`config.mk`:
```
export PLATFORM = ihp-sg13g2
export DESIGN_NAME = sdram_arbiter
export DESIGN_NICKNAME = d
export VERILOG_FILES = /design/src/rtl/sdram_arbiter_pkg.sv /design/src/rtl/sdram_arb_rr.sv /design/src/rtl/sdram_arbiter.sv
export SDC_FILE = /design/constraint.sdc
export NUM_CORES = 1
export LEC_CHECK = 0
export ABC_AREA = 1
export BUFFER_PORTS_ARGS = -buffer_cell sg13g2_buf_2
export CORE_ASPECT_RATIO = 0.9
export CORE_MARGIN = 24
export CORE_UTILIZATION = 50
export DETAILED_ROUTE_END_ITERATION = 12
export GPL_TIMING_DRIVEN = 0
export PLACE_DENSITY = 0.95
export SLEW_MARGIN = 10
export SYNTH_ARGS = -nofsm -noshare
export SYNTH_HDL_FRONTEND = slang
export SYNTH_HIERARCHICAL = 1
export SYNTH_SLANG_ARGS = --single-unit
```
`constraint.sdc`:
```
create_clock -name clk -period 4.6 [get_ports clk]
set_clock_uncertainty 0.05 [all_clocks]
set_input_delay 1.38 -clock clk [delete_from_list [all_inputs] [get_ports clk]]
set_output_delay 1.38 -clock clk [all_outputs]
set_load 0.02 [all_outputs]
```
`src/rtl/sdram_arbiter_pkg.sv`:
```
// sdram_arbiter_pkg
// Shared constants for the two-port SDRAM arbiter: FSM state encoding,
// port-owner encoding and the read data returned on an aborted access.
// No ports.
package sdram_arbiter_pkg;

   localparam logic [1:0] ST_IDLE = 2'd0;
   localparam logic [1:0] ST_BUSY = 2'd1;
   localparam logic [1:0] ST_ACK  = 2'd2;

   localparam logic OWNER_A = 1'b0;
   localparam logic OWNER_B = 1'b1;

   localparam logic [31:0] ABORT_DATA = 32'hFFFF_FFFF;

endpackage

```
`src/rtl/sdram_arb_rr.sv`:
```
// sdram_arb_rr
// Two-way request picker with a last-served pointer.
// Ports:
//   i_clk, i_rst    clock, asynchronous active-high reset
//   i_req_a/i_req_b port requests
//   i_grant         a grant is taken this cycle; pointer records o_owner
//   o_owner         selected port (OWNER_A / OWNER_B), combinational
// FIXED_PRIO=1 makes port A win every tie; otherwise ties alternate.
module sdram_arb_rr
   import sdram_arbiter_pkg::*;
#(
   parameter int FIXED_PRIO = 0
) (
   input  logic i_clk,
   input  logic i_rst,
   input  logic i_req_a,
   input  logic i_req_b,
   input  logic i_grant,
   output logic o_owner
);

   logic r_last;

   always_comb begin
      if (i_req_a && i_req_b)
         o_owner = (FIXED_PRIO != 0) ? OWNER_A : ~r_last;
      else
         o_owner = i_req_a ? OWNER_A : OWNER_B;
   end

   // Pointer starts at B so that A wins the first tie after reset.
   always_ff @(posedge i_clk or posedge i_rst) begin
      if (i_rst)
         r_last <= OWNER_B;
      else if (i_grant)
         r_last <= o_owner;
   end

endmodule

```
`src/rtl/sdram_arbiter.sv`:
```
// sdram_arbiter
// Arbitrates two word-access ports (A, B) onto one SDRAM controller port.
// IDLE -> BUSY on grant (owner request registered onto m_*), BUSY -> ACK on
// m_compl (m_rdata registered into owner rdata), ACK pulses the owner ack.
// Ports:
//   clk, reset                 clock, asynchronous active-high reset
//   a_*/b_* (cs, addr, wdata, wr_en, bytesel in; rdata, ack out)  ports
//   m_* (cs, addr, wdata, wr_en, bytesel out; rdata, compl in)    controller
//   m_config_done              controller ready; no grant before it
//   timeout_err                sticky abort flag
// Optional feature: define SDRAM_ARB_TIMEOUT_EN to abort a BUSY access after
// TIMEOUT cycles without m_compl (owner gets ABORT_DATA, timeout_err sets).
module sdram_arbiter
   import sdram_arbiter_pkg::*;
#(
   parameter int FIXED_PRIO = 0,
   parameter int TIMEOUT    = 1024
) (
   input  logic        clk,
   input  logic        reset,
   input  logic        a_cs,
   input  logic [31:2] a_addr,
   input  logic [31:0] a_wdata,
   input  logic        a_wr_en,
   input  logic [3:0]  a_bytesel,
   output logic [31:0] a_rdata,
   output logic        a_ack,
   input  logic        b_cs,
   input  logic [31:2] b_addr,
   input  logic [31:0] b_wdata,
   input  logic        b_wr_en,
   input  logic [3:0]  b_bytesel,
   output logic [31:0] b_rdata,
   output logic        b_ack,
   output logic        m_cs,
   output logic [31:2] m_addr,
   output logic [31:0] m_wdata,
   output logic        m_wr_en,
   output logic [3:0]  m_bytesel,
   input  logic [31:0] m_rdata,
   input  logic        m_compl,
   input  logic        m_config_done,
   output logic        timeout_err
);

   logic [1:0]  r_state;
   logic        r_owner;
   logic        r_m_cs;
   logic [31:2] r_m_addr;
   logic [31:0] r_m_wdata;
   logic        r_m_wr_en;
   logic [3:0]  r_m_bytesel;
   logic [31:0] r_a_rdata;
   logic [31:0] r_b_rdata;
   logic        r_a_ack;
   logic        r_b_ack;

   logic        w_grant;
   logic        w_owner;
   logic        w_done;
   logic [31:0] w_rdata;

   assign w_grant = (r_state == ST_IDLE) && m_config_done && (a_cs || b_cs);

   sdram_arb_rr #(.FIXED_PRIO(FIXED_PRIO)) u_rr (
      .i_clk   (clk),
      .i_rst   (reset),
      .i_req_a (a_cs),
      .i_req_b (b_cs),
      .i_grant (w_grant),
      .o_owner (w_owner)
   );

`ifdef SDRAM_ARB_TIMEOUT_EN
   localparam int CW = $clog2(TIMEOUT) + 1;

   logic [CW-1:0] r_busy_cnt;
   logic          r_timeout_err;
   logic          w_expired;

   // Counter holds the number of BUSY edges already seen without m_compl;
   // the TIMEOUT-th such edge aborts the access.
   assign w_expired = (r_state == ST_BUSY) && !m_compl &&
                      (r_busy_cnt == CW'(TIMEOUT - 1));

   always_ff @(posedge clk or posedge reset) begin
      if (reset) begin
         r_busy_cnt    <= '0;
         r_timeout_err <= 1'b0;
      end else if (r_state != ST_BUSY) begin
         r_busy_cnt <= '0;
      end else if (!m_compl) begin
         r_busy_cnt <= r_busy_cnt + 1'b1;
         if (w_expired)
            r_timeout_err <= 1'b1;
      end
   end

   assign w_done      = m_compl || w_expired;
   assign w_rdata     = m_compl ? m_rdata : ABORT_DATA;
   assign timeout_err = r_timeout_err;
`else
   // TIMEOUT only sizes the abort counter, which this build omits.
   logic w_unused_timeout;
   assign w_unused_timeout = (TIMEOUT != 0);

   assign w_done      = m_compl;
   assign w_rdata     = m_rdata;
   assign timeout_err = 1'b0;
`endif

   always_ff @(posedge clk or posedge reset) begin
      if (reset) begin
         r_state     <= ST_IDLE;
         r_owner     <= OWNER_A;
         r_m_cs      <= 1'b0;
         r_m_addr    <= '0;
         r_m_wdata   <= '0;
         r_m_wr_en   <= 1'b0;
         r_m_bytesel <= '0;
         r_a_rdata   <= '0;
         r_b_rdata   <= '0;
         r_a_ack     <= 1'b0;
         r_b_ack     <= 1'b0;
      end else begin
         // Acks are raised only on entry to ACK, so they last one cycle.
         r_a_ack <= 1'b0;
         r_b_ack <= 1'b0;
         case (r_state)
            ST_IDLE: begin
               if (w_grant) begin
                  r_owner <= w_owner;
                  r_m_cs  <= 1'b1;
                  r_state <= ST_BUSY;
                  if (w_owner == OWNER_A) begin
                     r_m_addr    <= a_addr;
                     r_m_wdata   <= a_wdata;
                     r_m_wr_en   <= a_wr_en;
                     r_m_bytesel <= a_bytesel;
                  end else begin
                     r_m_addr    <= b_addr;
                     r_m_wdata   <= b_wdata;
                     r_m_wr_en   <= b_wr_en;
                     r_m_bytesel <= b_bytesel;
                  end
               end
            end
            ST_BUSY: begin
               if (w_done) begin
                  r_m_cs  <= 1'b0;
                  r_state <= ST_ACK;
                  if (r_owner == OWNER_A) begin
                     r_a_rdata <= w_rdata;
                     r_a_ack   <= 1'b1;
                  end else begin
                     r_b_rdata <= w_rdata;
                     r_b_ack   <= 1'b1;
                  end
               end
            end
            ST_ACK: begin
               r_state <= ST_IDLE;
            end
            default: begin
               r_state <= ST_IDLE;
            end
         endcase
      end
   end

   assign m_cs      = r_m_cs;
   assign m_addr    = r_m_addr;
   assign m_wdata   = r_m_wdata;
   assign m_wr_en   = r_m_wr_en;
   assign m_bytesel = r_m_bytesel;
   assign a_rdata   = r_a_rdata;
   assign b_rdata   = r_b_rdata;
   assign a_ack     = r_a_ack;
   assign b_ack     = r_b_ack;

endmodule

```
==> metrics.yaml, run 1 <==
area_delta_synth_final_pct: 39.91
drc_errors: 0
worst_r2r_startpoint: "u_rr/r_last$_DFFE_PP1P_"
finalSetupViolations: 0
min_path_type: "register to register"
drv_fanout: 1
finalCriticalPeriod_ps: 2581
core_um2: 23650
drv_slew: 0
syn_inst: 824
antenna_left: 0
fin_crit_sh: 0.5611
cts_buffers: 49
yosys_warnings: 4
wl_per_cell_um: 30.65
cp-endpoint: "m_bytesel[1]$_DFFE_PP0P_"
placed_cell_area_um2: 15580
crit_start: "b_cs"
grt_pass1_wl_um: 56710
viasPerCell: 5.921
cts_buffer_depth: 3
crit_arrival_ps: 2770
relSlewSlack: 0.8971
rrSetupSlack_ps: 2890
place_hpwl_um: 29900
syn_nets: 996
cp-start-kind: "input port"
dr.pass1.iters: 5
grt_pass1_vias: 7415
fin_util: 0.7248
worstMarginPinSlew_ps: 258.0
syn_area_per_cell_um2: 14.87
grt_overflow: 0
num-fill-cells: 975
path_class: "input port to register"
path_cells: "buf_2 > nand2_2 > nand2_1 > buf_4 > buf_1 > buf_8 > buf_1 > buf_2 > buf_1 > o21ai_1 > nand2_1 > nand2_1"
swShare: 0.2781
cts_tree: "built"
power.density_nw_per_um2: 310.7
critPathCaptureType: "register"
ys.flop_type: "dfrbpq_1"
std_cell_rows: 38
rsz0062_at_grt: "no"
pwr-share-clk: 0.278
cts_max_level: 5
p_comb_frac: 0.260
r2r_cells: 11
gp_congestion: 0.6139
violations: "max-fanout violations"
n_tap_cell: 0
io_buffers: 304
chipWidth_um: 213.0
pin_count: 307
final_common_cell: "nand2_1"
synthDistinctLibCells: 18
mostFrequentLayoutCells: "nand2_1 (404), buf_2 (326), dfrbpq_1 (138)"
fmax_mhz: 387.4
cts_resized: 0
clock_sinks: 138
power_switching_uw: 1481
fin_area_um2: 17140
path_max_fanout: 8
hold_buffers: 0
p_int_uw: 3844
clk_latency_ps: 380
grt_max_degree: 17
routed_wl_um: 38800
p_leak_uw: 0.5670
path_clk_slew_ps: 20
ir_drop_v: 0.01075
max_stage_delay_ps: 220
preCtsSetupSlack_ps: 1656
slowest_stage: "buf_1"
antenna_cells: 0
ys_ff_latch: 138
rr_endpoint: "m_bytesel[1]$_DFFE_PP0P_"
dieArea_um2: 41850
dr_total_vias: 7496
setup_ws_ps: 2019
grt_usage: 0.1216
first_iter_violations: 775
syn_area_um2: 12250
fin_nets: 1430
status: "finished with violations"
antenna_found_initial: 0
drv_cap: 0
root_buffer: "buf_8"
layout-drive-gt1-share: 0.3207
power_frac_seq: 0.462
cts_setup_buffers: 0
required_ps: 4790
ys_seq_area_frac: 0.5518
hold_viol: 0
die-height_um: 196.5
initial_core_util: 0.5180
flip-flops by register name, summed over array words and instances (netlist names):
| signal | count |
|---|---|
| u_rr/r_last | 1 |
| m_wdata | 32 |
| a_rdata | 32 |
| b_rdata | 32 |
| r_state | 2 |
| a_ack | 1 |
| m_addr | 30 |
| r_owner | 1 |
| m_bytesel | 4 |
| b_ack | 1 |
| m_cs | 1 |
| m_wr_en | 1 |
how the worst min path moves through the flow:
stage	from	end	slack (ps)	depth (start not counted)
after detailed placement	b_rdata[4]$_DFFE_PP0P_	b_rdata[4]$_DFFE_PP0P_	230	2
after CTS	b_rdata[17]$_DFFE_PP0P_	b_rdata[17]$_DFFE_PP0P_	240	2
final	b_rdata[15]$_DFFE_PP0P_	b_rdata[15]$_DFFE_PP0P_	240	2
after floorplan	u_rr/r_last$_DFFE_PP1P_	u_rr/r_last$_DFFE_PP1P_	230	2
after global routing	r_state[0]$_DFFE_PP0P_	r_state[1]$_DFFE_PP0P_	230	2
after global placement	b_rdata[19]$_DFFE_PP0P_	b_rdata[19]$_DFFE_PP0P_	220	2
power groups by stage:
| stage | clock [µW] | combinational [µW] | sequential (µW) |
|---|---|---|---|
| finish | 1480 | 1380 | 2460 |
| floorplan | 0 | 429 | 2720 |
| global placement | 0 | 1290 | 2460 |
| global route | 1540 | 1500 | 2490 |
| CTS | 1480 | 1390 | 2460 |
| detailed placement | 0 | 1360 | 2460 |
cells in the mapped netlist, types with 2 or more instances:
master,n,share of area
nand2_1,404,0.24
dfrbpq_1,138,0.55
inv_1,73,0.032
o21ai_1,68,0.050
nand4_1,64,0.057
buf_2,22,0.016
buf_4,22,0.026
buf_1,14,0.0083
buf_8,4,0.0077
nand3_1,4,0.0030
inv_2,2,0.0012
nor2_1,2,0.0012
nor2_2,2,0.0018
kinds of logic (layout without fill, tap and decap cells):
group / count (synthesis) / count (layout) / share of synthesized area
AND/OR/NAND/NOR: 480 / 480 / 0.3052
flip-flops: 138 / 138 / 0.5518
buffers and inverters: 137 / 579 / 0.09197
AO/OA/AOI/OAI: 68 / 68 / 0.05036
other: 1 / 1 / 0.0005924
worst max-delay path: cells and delay by family:
family,cells,cell delay (ps)
and+or+nand+nor,4,210
AOI/OAI and AO/OA,1,120
buffers and inverters,7,1060
routing by layer:
metal	global-route usage	vias up	wire, µm
Metal5	0	-	33
Metal4	0.01426	10	3459
Metal3	0.1777	422	16140
Metal2	0.3095	3474	19160
Metal1	-	3590	-
per-stage QoR:
step                      cells  power (µW)  TNS [ps]  hold slack [ps]
final                      1266        5325         0            235.3
after global routing       1266        5538         0            226.1
after CTS                  1266        5334         0            235.5
after detailed placement   1207        3818         0            227.2
after global placement     1128        3744    -26700            224.7
after floorplan             824        3147         0            230.4
final cells by class:
cell class                      count  area [µm²]  share of cell area
Buffer                             62       714.9             0.04171
Clock buffer                       49        1504             0.08775
Clock inverter                     10       54.43            0.003176
Inverter                           75       411.9             0.02403
Multi-Input combinational cell    548        4356              0.2542
Sequential cell                   138        6760              0.3944
Tie cell                            1       7.258           0.0004234
Timing Repair Buffer              383        3331              0.1943
(Power assumes the default switching activity.)
==> run 2: changes to the inputs <==
CORE_UTILIZATION = 45   (was 50)
PLACE_DENSITY = 0.9   (was 0.95)
clock period = 2.2 ns   (was 4.6 ns; I/O delays follow)
==> metrics.yaml, run 2 (same netlist as run 1, synthesis figures left out) <==
antenna_found_initial: 0  # unchanged
worstMarginPinSlew_ps: 256.2  # was 258.0 ps
drv_cap: 0  # unchanged
die-height_um: 204.5  # was 196.5 µm
clk_latency_ps: 360  # was 380 ps
placed_cell_area_um2: 15580  # about the same
fin_crit_sh: 0.8745
required_ps: 2390  # was 4790 ps
fin_tns_setup_ps: 0  # unchanged
rr_endpoint: "m_bytesel[2]$_DFFE_PP0P_"  # was m_bytesel[1]$_DFFE_PP0P_
final_cells: 1267  # was 1266
path_cells: "buf_2 > nand2_2 > nand2_1 > buf_4 > buf_1 > buf_8 > buf_1 > buf_2 > buf_1 > o21ai_1 > nand2_1 > nand2_1"  # unchanged
grt_overflow: 0  # unchanged
antenna_left: 0  # unchanged
fin_area_um2: 17150  # was 17140 µm²
finalCriticalPeriod_ps: 1924
worst_r2r_startpoint: "u_rr/r_last$_DFFE_PP1P_"  # unchanged
fin_total_pwr_uw: 11080  # was 5325 µW
rrSetupSlack_ps: 450  # was 2890 ps
cts_buffers: 49  # unchanged
gp_congestion: 0.5961  # was 0.6139
cts_tree: "built"  # unchanged
viasPerCell: 5.691  # was 5.921
ir_drop_v: 0.01762  # was 0.01075 V
place_hpwl_um: 29550  # was 29900 µm
power.density_nw_per_um2: 645.8  # was 310.7 nW/µm²
layout-drive-gt1-share: 0.3212  # was 0.3207
min_path_type: "register to register"  # unchanged
std_cell_rows: 40  # was 38
dr_total_vias: 7211  # was 7496
chipWidth_um: 221.9  # was 213.0 µm
hold_viol: 0  # unchanged
antenna_cells: 0  # unchanged
grt_pass1_vias: 7180  # was 7415
mostFrequentLayoutCells: "nand2_1 (404), buf_2 (326), dfrbpq_1 (138)"  # unchanged
dieArea_um2: 45390  # was 41850 µm²
area_delta_synth_final_pct: 39.99  # was 39.91%
clock_sinks: 138  # unchanged
final_common_cell: "nand2_1"  # unchanged
drc_errors: 0  # unchanged
post-place-cells: 1207  # unchanged
dr.pass1.iters: 5  # unchanged
max_stage_delay_ps: 220  # about the same
holdCritStartpoint: "a_rdata[16]$_DFFE_PP0P_"  # was b_rdata[15]$_DFFE_PP0P_
routed_wl_um: 37140  # was 38800 µm
io_buffers: 304  # unchanged
path_class: "input port to register"  # unchanged
cp-start-kind: "input port"  # unchanged
slowest_stage: "buf_1"  # unchanged
rsz0062_at_grt: "no"  # unchanged
grt_max_degree: 17  # unchanged
pin_count: 307  # unchanged
cts_setup_buffers: 0  # unchanged
initial_core_util: 0.4663  # was 0.5180
fin_nets: 1431  # was 1430
grt_pass1_wl_um: 53960  # was 56710 µm
cts_max_level: 5  # unchanged
drv_fanout: 1  # unchanged
cts_buffer_depth: 3  # unchanged
crit_arrival_ps: 2120  # was 2770 ps
relSlewSlack: 0.8978  # was 0.8971
path_max_fanout: 8  # unchanged
first_iter_violations: 533  # was 775
status: "finished with violations"  # unchanged
hold_depth: 2  # unchanged
critPathCaptureType: "register"  # unchanged
r2r_cells: 11  # unchanged
n_tap_cell: 0  # unchanged
hold_buffers: 0  # unchanged
min_to: "a_rdata[16]$_DFFE_PP0P_"  # was b_rdata[15]$_DFFE_PP0P_
grt_usage: 0.1062  # was 0.1216
p_leak_uw: 0.7178  # was 0.5670 µW
root_buffer: "buf_8"  # unchanged
fmax_mhz: 519.8
finalSetupViolations: 0  # unchanged
cts_resized: 0  # unchanged
violations: "max-fanout violations"  # unchanged
path_clk_slew_ps: 20  # about the same
core_um2: 26270  # was 23650 µm²
drv_slew: 0  # unchanged
wl_per_cell_um: 29.31  # was 30.65 µm
-- run 2: worst max path at each step --
stage / startpoint / to / slack, ps / cells after the start
after floorplan: reset / a_ack$_DFF_PP0_ / 90 / 1
after global placement: reset / b_rdata[10]$_DFFE_PP0P_ / -430 / 2
after detailed placement: b_cs / m_bytesel[1]$_DFFE_PP0P_ / -50 / 12
after CTS: b_cs / m_bytesel[2]$_DFFE_PP0P_ / 290 / 12
after global routing: b_cs / m_bytesel[2]$_DFFE_PP0P_ / 200 / 12
final: b_cs / m_bytesel[2]$_DFFE_PP0P_ / 280 / 12
-- run 2: area by class of cell --
type | instances | area, µm²
inverter | 75 | 413.7
buffer | 62 | 714.9
fill | 1252 | 9123
sequential | 138 | 6760
timing repair buffer | 384 | 3339
multi-input combinational | 548 | 4356
tie | 1 | 7.258
clock buffer | 49 | 1504
clock inverter | 10 | 54.43
-- run 2: routing by layer --
metal	global-route usage	routed length (µm)	up-vias	share of wire
Metal1	-	-	3587	-
Metal2	0.2625	18620	3322	0.50
Metal3	0.1677	16360	294	0.44
Metal4	0.004325	2082	8	0.056
Metal5	0	74	-	0.0020
-- run 2: worst max-delay path: cells and delay by family --
kind | cells | cell delay (ps)
AO/OA/AOI/OAI | 1 | 150
AND/OR/NAND/NOR | 4 | 220
buffers and inverters | 7 | 1060
-- run 2: per-stage QoR --
step                      hold WS (ps)    util  setup slack, ps
after floorplan                  230.4       -            86.34
after global placement           224.6  0.5713           -427.7
after detailed placement         228.9  0.5932           -48.41
after CTS                        237.2  0.6525            288.4
after global routing             248.5  0.6528            195.3
final                            234.6  0.6528            276.1
-- run 2: power breakdown --
part	total [µW]	internal, µW	switching [µW]
registers	5120	4790	331
clock network	3090	2170	926
logic	2860	1080	1780
==> run 3: changes to the inputs <==
ABC_CLOCK_PERIOD_IN_PS = 1800   (was default)
CORE_UTILIZATION = 50   (was 45)
GPL_TIMING_DRIVEN = default   (was 0)
PLACE_DENSITY = 0.95   (was 0.9)
clock period = 1.8 ns   (was 2.2 ns; I/O delays follow)
==> metrics.yaml, run 3 (same netlist as run 1, synthesis figures left out) <==
io_buffers: 305  # was 304
wl_per_cell_um: 29.68  # was 29.31 µm
drc_errors: 0  # unchanged
ir_drop_v: 0.02036  # was 0.01762 V
dr.pass1.iters: 5  # unchanged
metal3WireLength_um: 15090  # was 16360 µm
fin_nets: 1407  # was 1431
fmax_mhz: 678.5
antenna_found_initial: 0  # unchanged
cts_resized: 0  # unchanged
cts_tree: "built"  # unchanged
clk_latency_ps: 360  # about the same
metal2_usage: 0.2999  # was 0.2625
layout-drive-gt1-share: 0.2977  # was 0.3212
area_delta_synth_final_pct: 36.88  # was 39.99%
antenna_cells: 0  # unchanged
die-height_um: 196.5  # was 204.5 µm
hold_slack_ps: 237.2  # was 234.6 ps
crit_arrival_ps: 1660  # was 2120 ps
dieArea_um2: 41850  # was 45390 µm²
path_cells: "inv_2 > nor2_2 > buf_1 > buf_1 > buf_1 > buf_1 > nand4_1 > nand2_1"  # was buf_2 > nand2_2 > nand2_1 > buf_4 > buf_1 > buf_8 > buf_1 > buf_2 > buf_1 > o21ai_1 > nand2_1 > nand2_1
timing.critical_path.mode_cell: "buf_1"
hold_buffers: 0  # unchanged
final_common_cell: "nand2_1"  # unchanged
violations: "max-fanout violations"  # unchanged
rsz0062_at_grt: "no"  # unchanged
cts_buffers: 49  # unchanged
grt_use_metal3: 0.1643  # was 0.1677
fin_area_um2: 16770  # was 17150 µm²
finalCriticalPeriod_ps: 1474
place_hpwl_um: 28600  # was 29550 µm
viasPerCell: 5.836  # was 5.691
core_um2: 23650  # was 26270 µm²
pin_count: 307  # unchanged
cts_buffer_depth: 3  # unchanged
final_cells: 1243  # was 1267
wl_metal4_um: 2591  # was 2082 µm
drv_fanout: 1  # unchanged
gp_congestion: 0.6174  # was 0.5961
routed_wl_um: 36890  # was 37140 µm
path_buf_inv: 5  # was 7
post-place-cells: 1184  # was 1207
critPathCaptureType: "register"  # unchanged
chipWidth_um: 213.0  # was 221.9 µm
fin_util: 0.7091  # was 0.6528
grt_pass1_wl_um: 53760  # was 53960 µm
dr_total_vias: 7254  # was 7211
initial_core_util: 0.5180  # was 0.4663
cts_max_level: 5  # unchanged
cts_setup_buffers: 0  # unchanged
n_tap_cell: 0  # unchanged
fin_tns_setup_ps: 0  # unchanged
std_cell_rows: 38  # was 40
clock_sinks: 138  # unchanged
root_buffer: "buf_8"  # unchanged
relSlewSlack: 0.8618  # was 0.8978
placed_cell_area_um2: 15210  # was 15580 µm²
path_max_fanout: 8  # unchanged
power.density_nw_per_um2: 804.2  # was 645.8 nW/µm²
grt_max_degree: 17  # unchanged
required_ps: 1990  # was 2390 ps
p_leak_uw: 0.5776  # was 0.7178 µW
min_path_type: "register to register"  # unchanged
wl_metal2_um: 19210  # was 18620 µm
grt_overflow: 0  # unchanged
antenna_left: 0  # unchanged
grt_usage: 0.1144  # was 0.1062
drv_cap: 0  # unchanged
path_class: "register to register"  # was input port to register
grt_pass1_vias: 7014  # was 7180
first_iter_violations: 636  # was 533
fin_crit_sh: 0.8188
hold_viol: 0  # unchanged
mostFrequentLayoutCells: "nand2_1 (404), buf_2 (312), dfrbpq_1 (138)"  # was nand2_1 (404), buf_2 (326), dfrbpq_1 (138)
critical-path-top-delay-family: "buffers and inverters"  # unchanged
status: "finished with violations"  # unchanged
max_stage_delay_ps: 200  # was 220 ps
busiest_layer: "Metal2"  # unchanged
finalSetupViolations: 0  # unchanged
path_clk_slew_ps: 30  # was 20 ps
cp-start-kind: "register"  # was input port
worstMarginPinSlew_ps: 346.6  # was 256.2 ps
slowest_stage: "dfrbpq_1"  # was buf_1
drv_slew: 0  # unchanged
use_metal4: 0.008744  # was 0.004325
run 3: changes by cell type in the layout (fill, tap and decap cells not counted):
cell	change
buf_4	-21
buf_2	-14
buf_1	+13
buf_8	-2
inv_2	-1
inv_4	+1
run 3: worst paths after layout:
check	from	end	slack, ps	cells after the start
hold reg to reg	b_rdata[14]$_DFFE_PP0P_	b_rdata[14]$_DFFE_PP0P_	240	2
setup reg to reg	r_state[0]$_DFFE_PP0P_	b_rdata[20]$_DFFE_PP0P_	330	8
min in group asynchronous	reset	u_rr/r_last$_DFFE_PP1P_	350	2
setup / recovery	r_state[0]$_DFFE_PP0P_	b_rdata[20]$_DFFE_PP0P_	330	8
hold / removal	b_rdata[14]$_DFFE_PP0P_	b_rdata[14]$_DFFE_PP0P_	240	2
max in group asynchronous	reset	b_rdata[28]$_DFFE_PP0P_	830	4
run 3: worst min-delay path, delay by kind of cell (launching register included):
kind | cells | cell delay [ps]
flip-flops | 1 | 170
AND/OR/NAND/NOR | 2 | 80
run 3: routing by layer:
metal	vias up	share of wire
Metal5	-	0
Metal4	0	0.070
Metal3	325	0.41
Metal2	3399	0.52
Metal1	3530	-
run 3: through the flow:
stage / power, µW / worst slack, ps
final: 13480 / 326.2
after global routing: 14030 / 240.9
after CTS: 13530 / 391.6
after detailed placement: 9650 / 247.5
after global placement: 9478 / 304.0
after floorplan: 8010 / 406.1
run 3: layout make-up:
type	count	area, µm²
Clock buffer	49	1504
Clock inverter	10	54.43
Fill cell	1020	6880
Inverter	75	417.3
Multi-Input combinational cell	548	4356
Sequential cell	138	6760
Tie cell	1	7.258
Timing Repair Buffer	422	3669
run 3: where the power goes:
| group | switching (µW) | total (µW) | internal (µW) |
|---|---|---|---|
| registers | 473 | 6330 | 5860 |
| logic | 2150 | 3370 | 1230 |
| clock network | 1140 | 3780 | 2650 |
| total | 3760 | 13500 | 9730 |
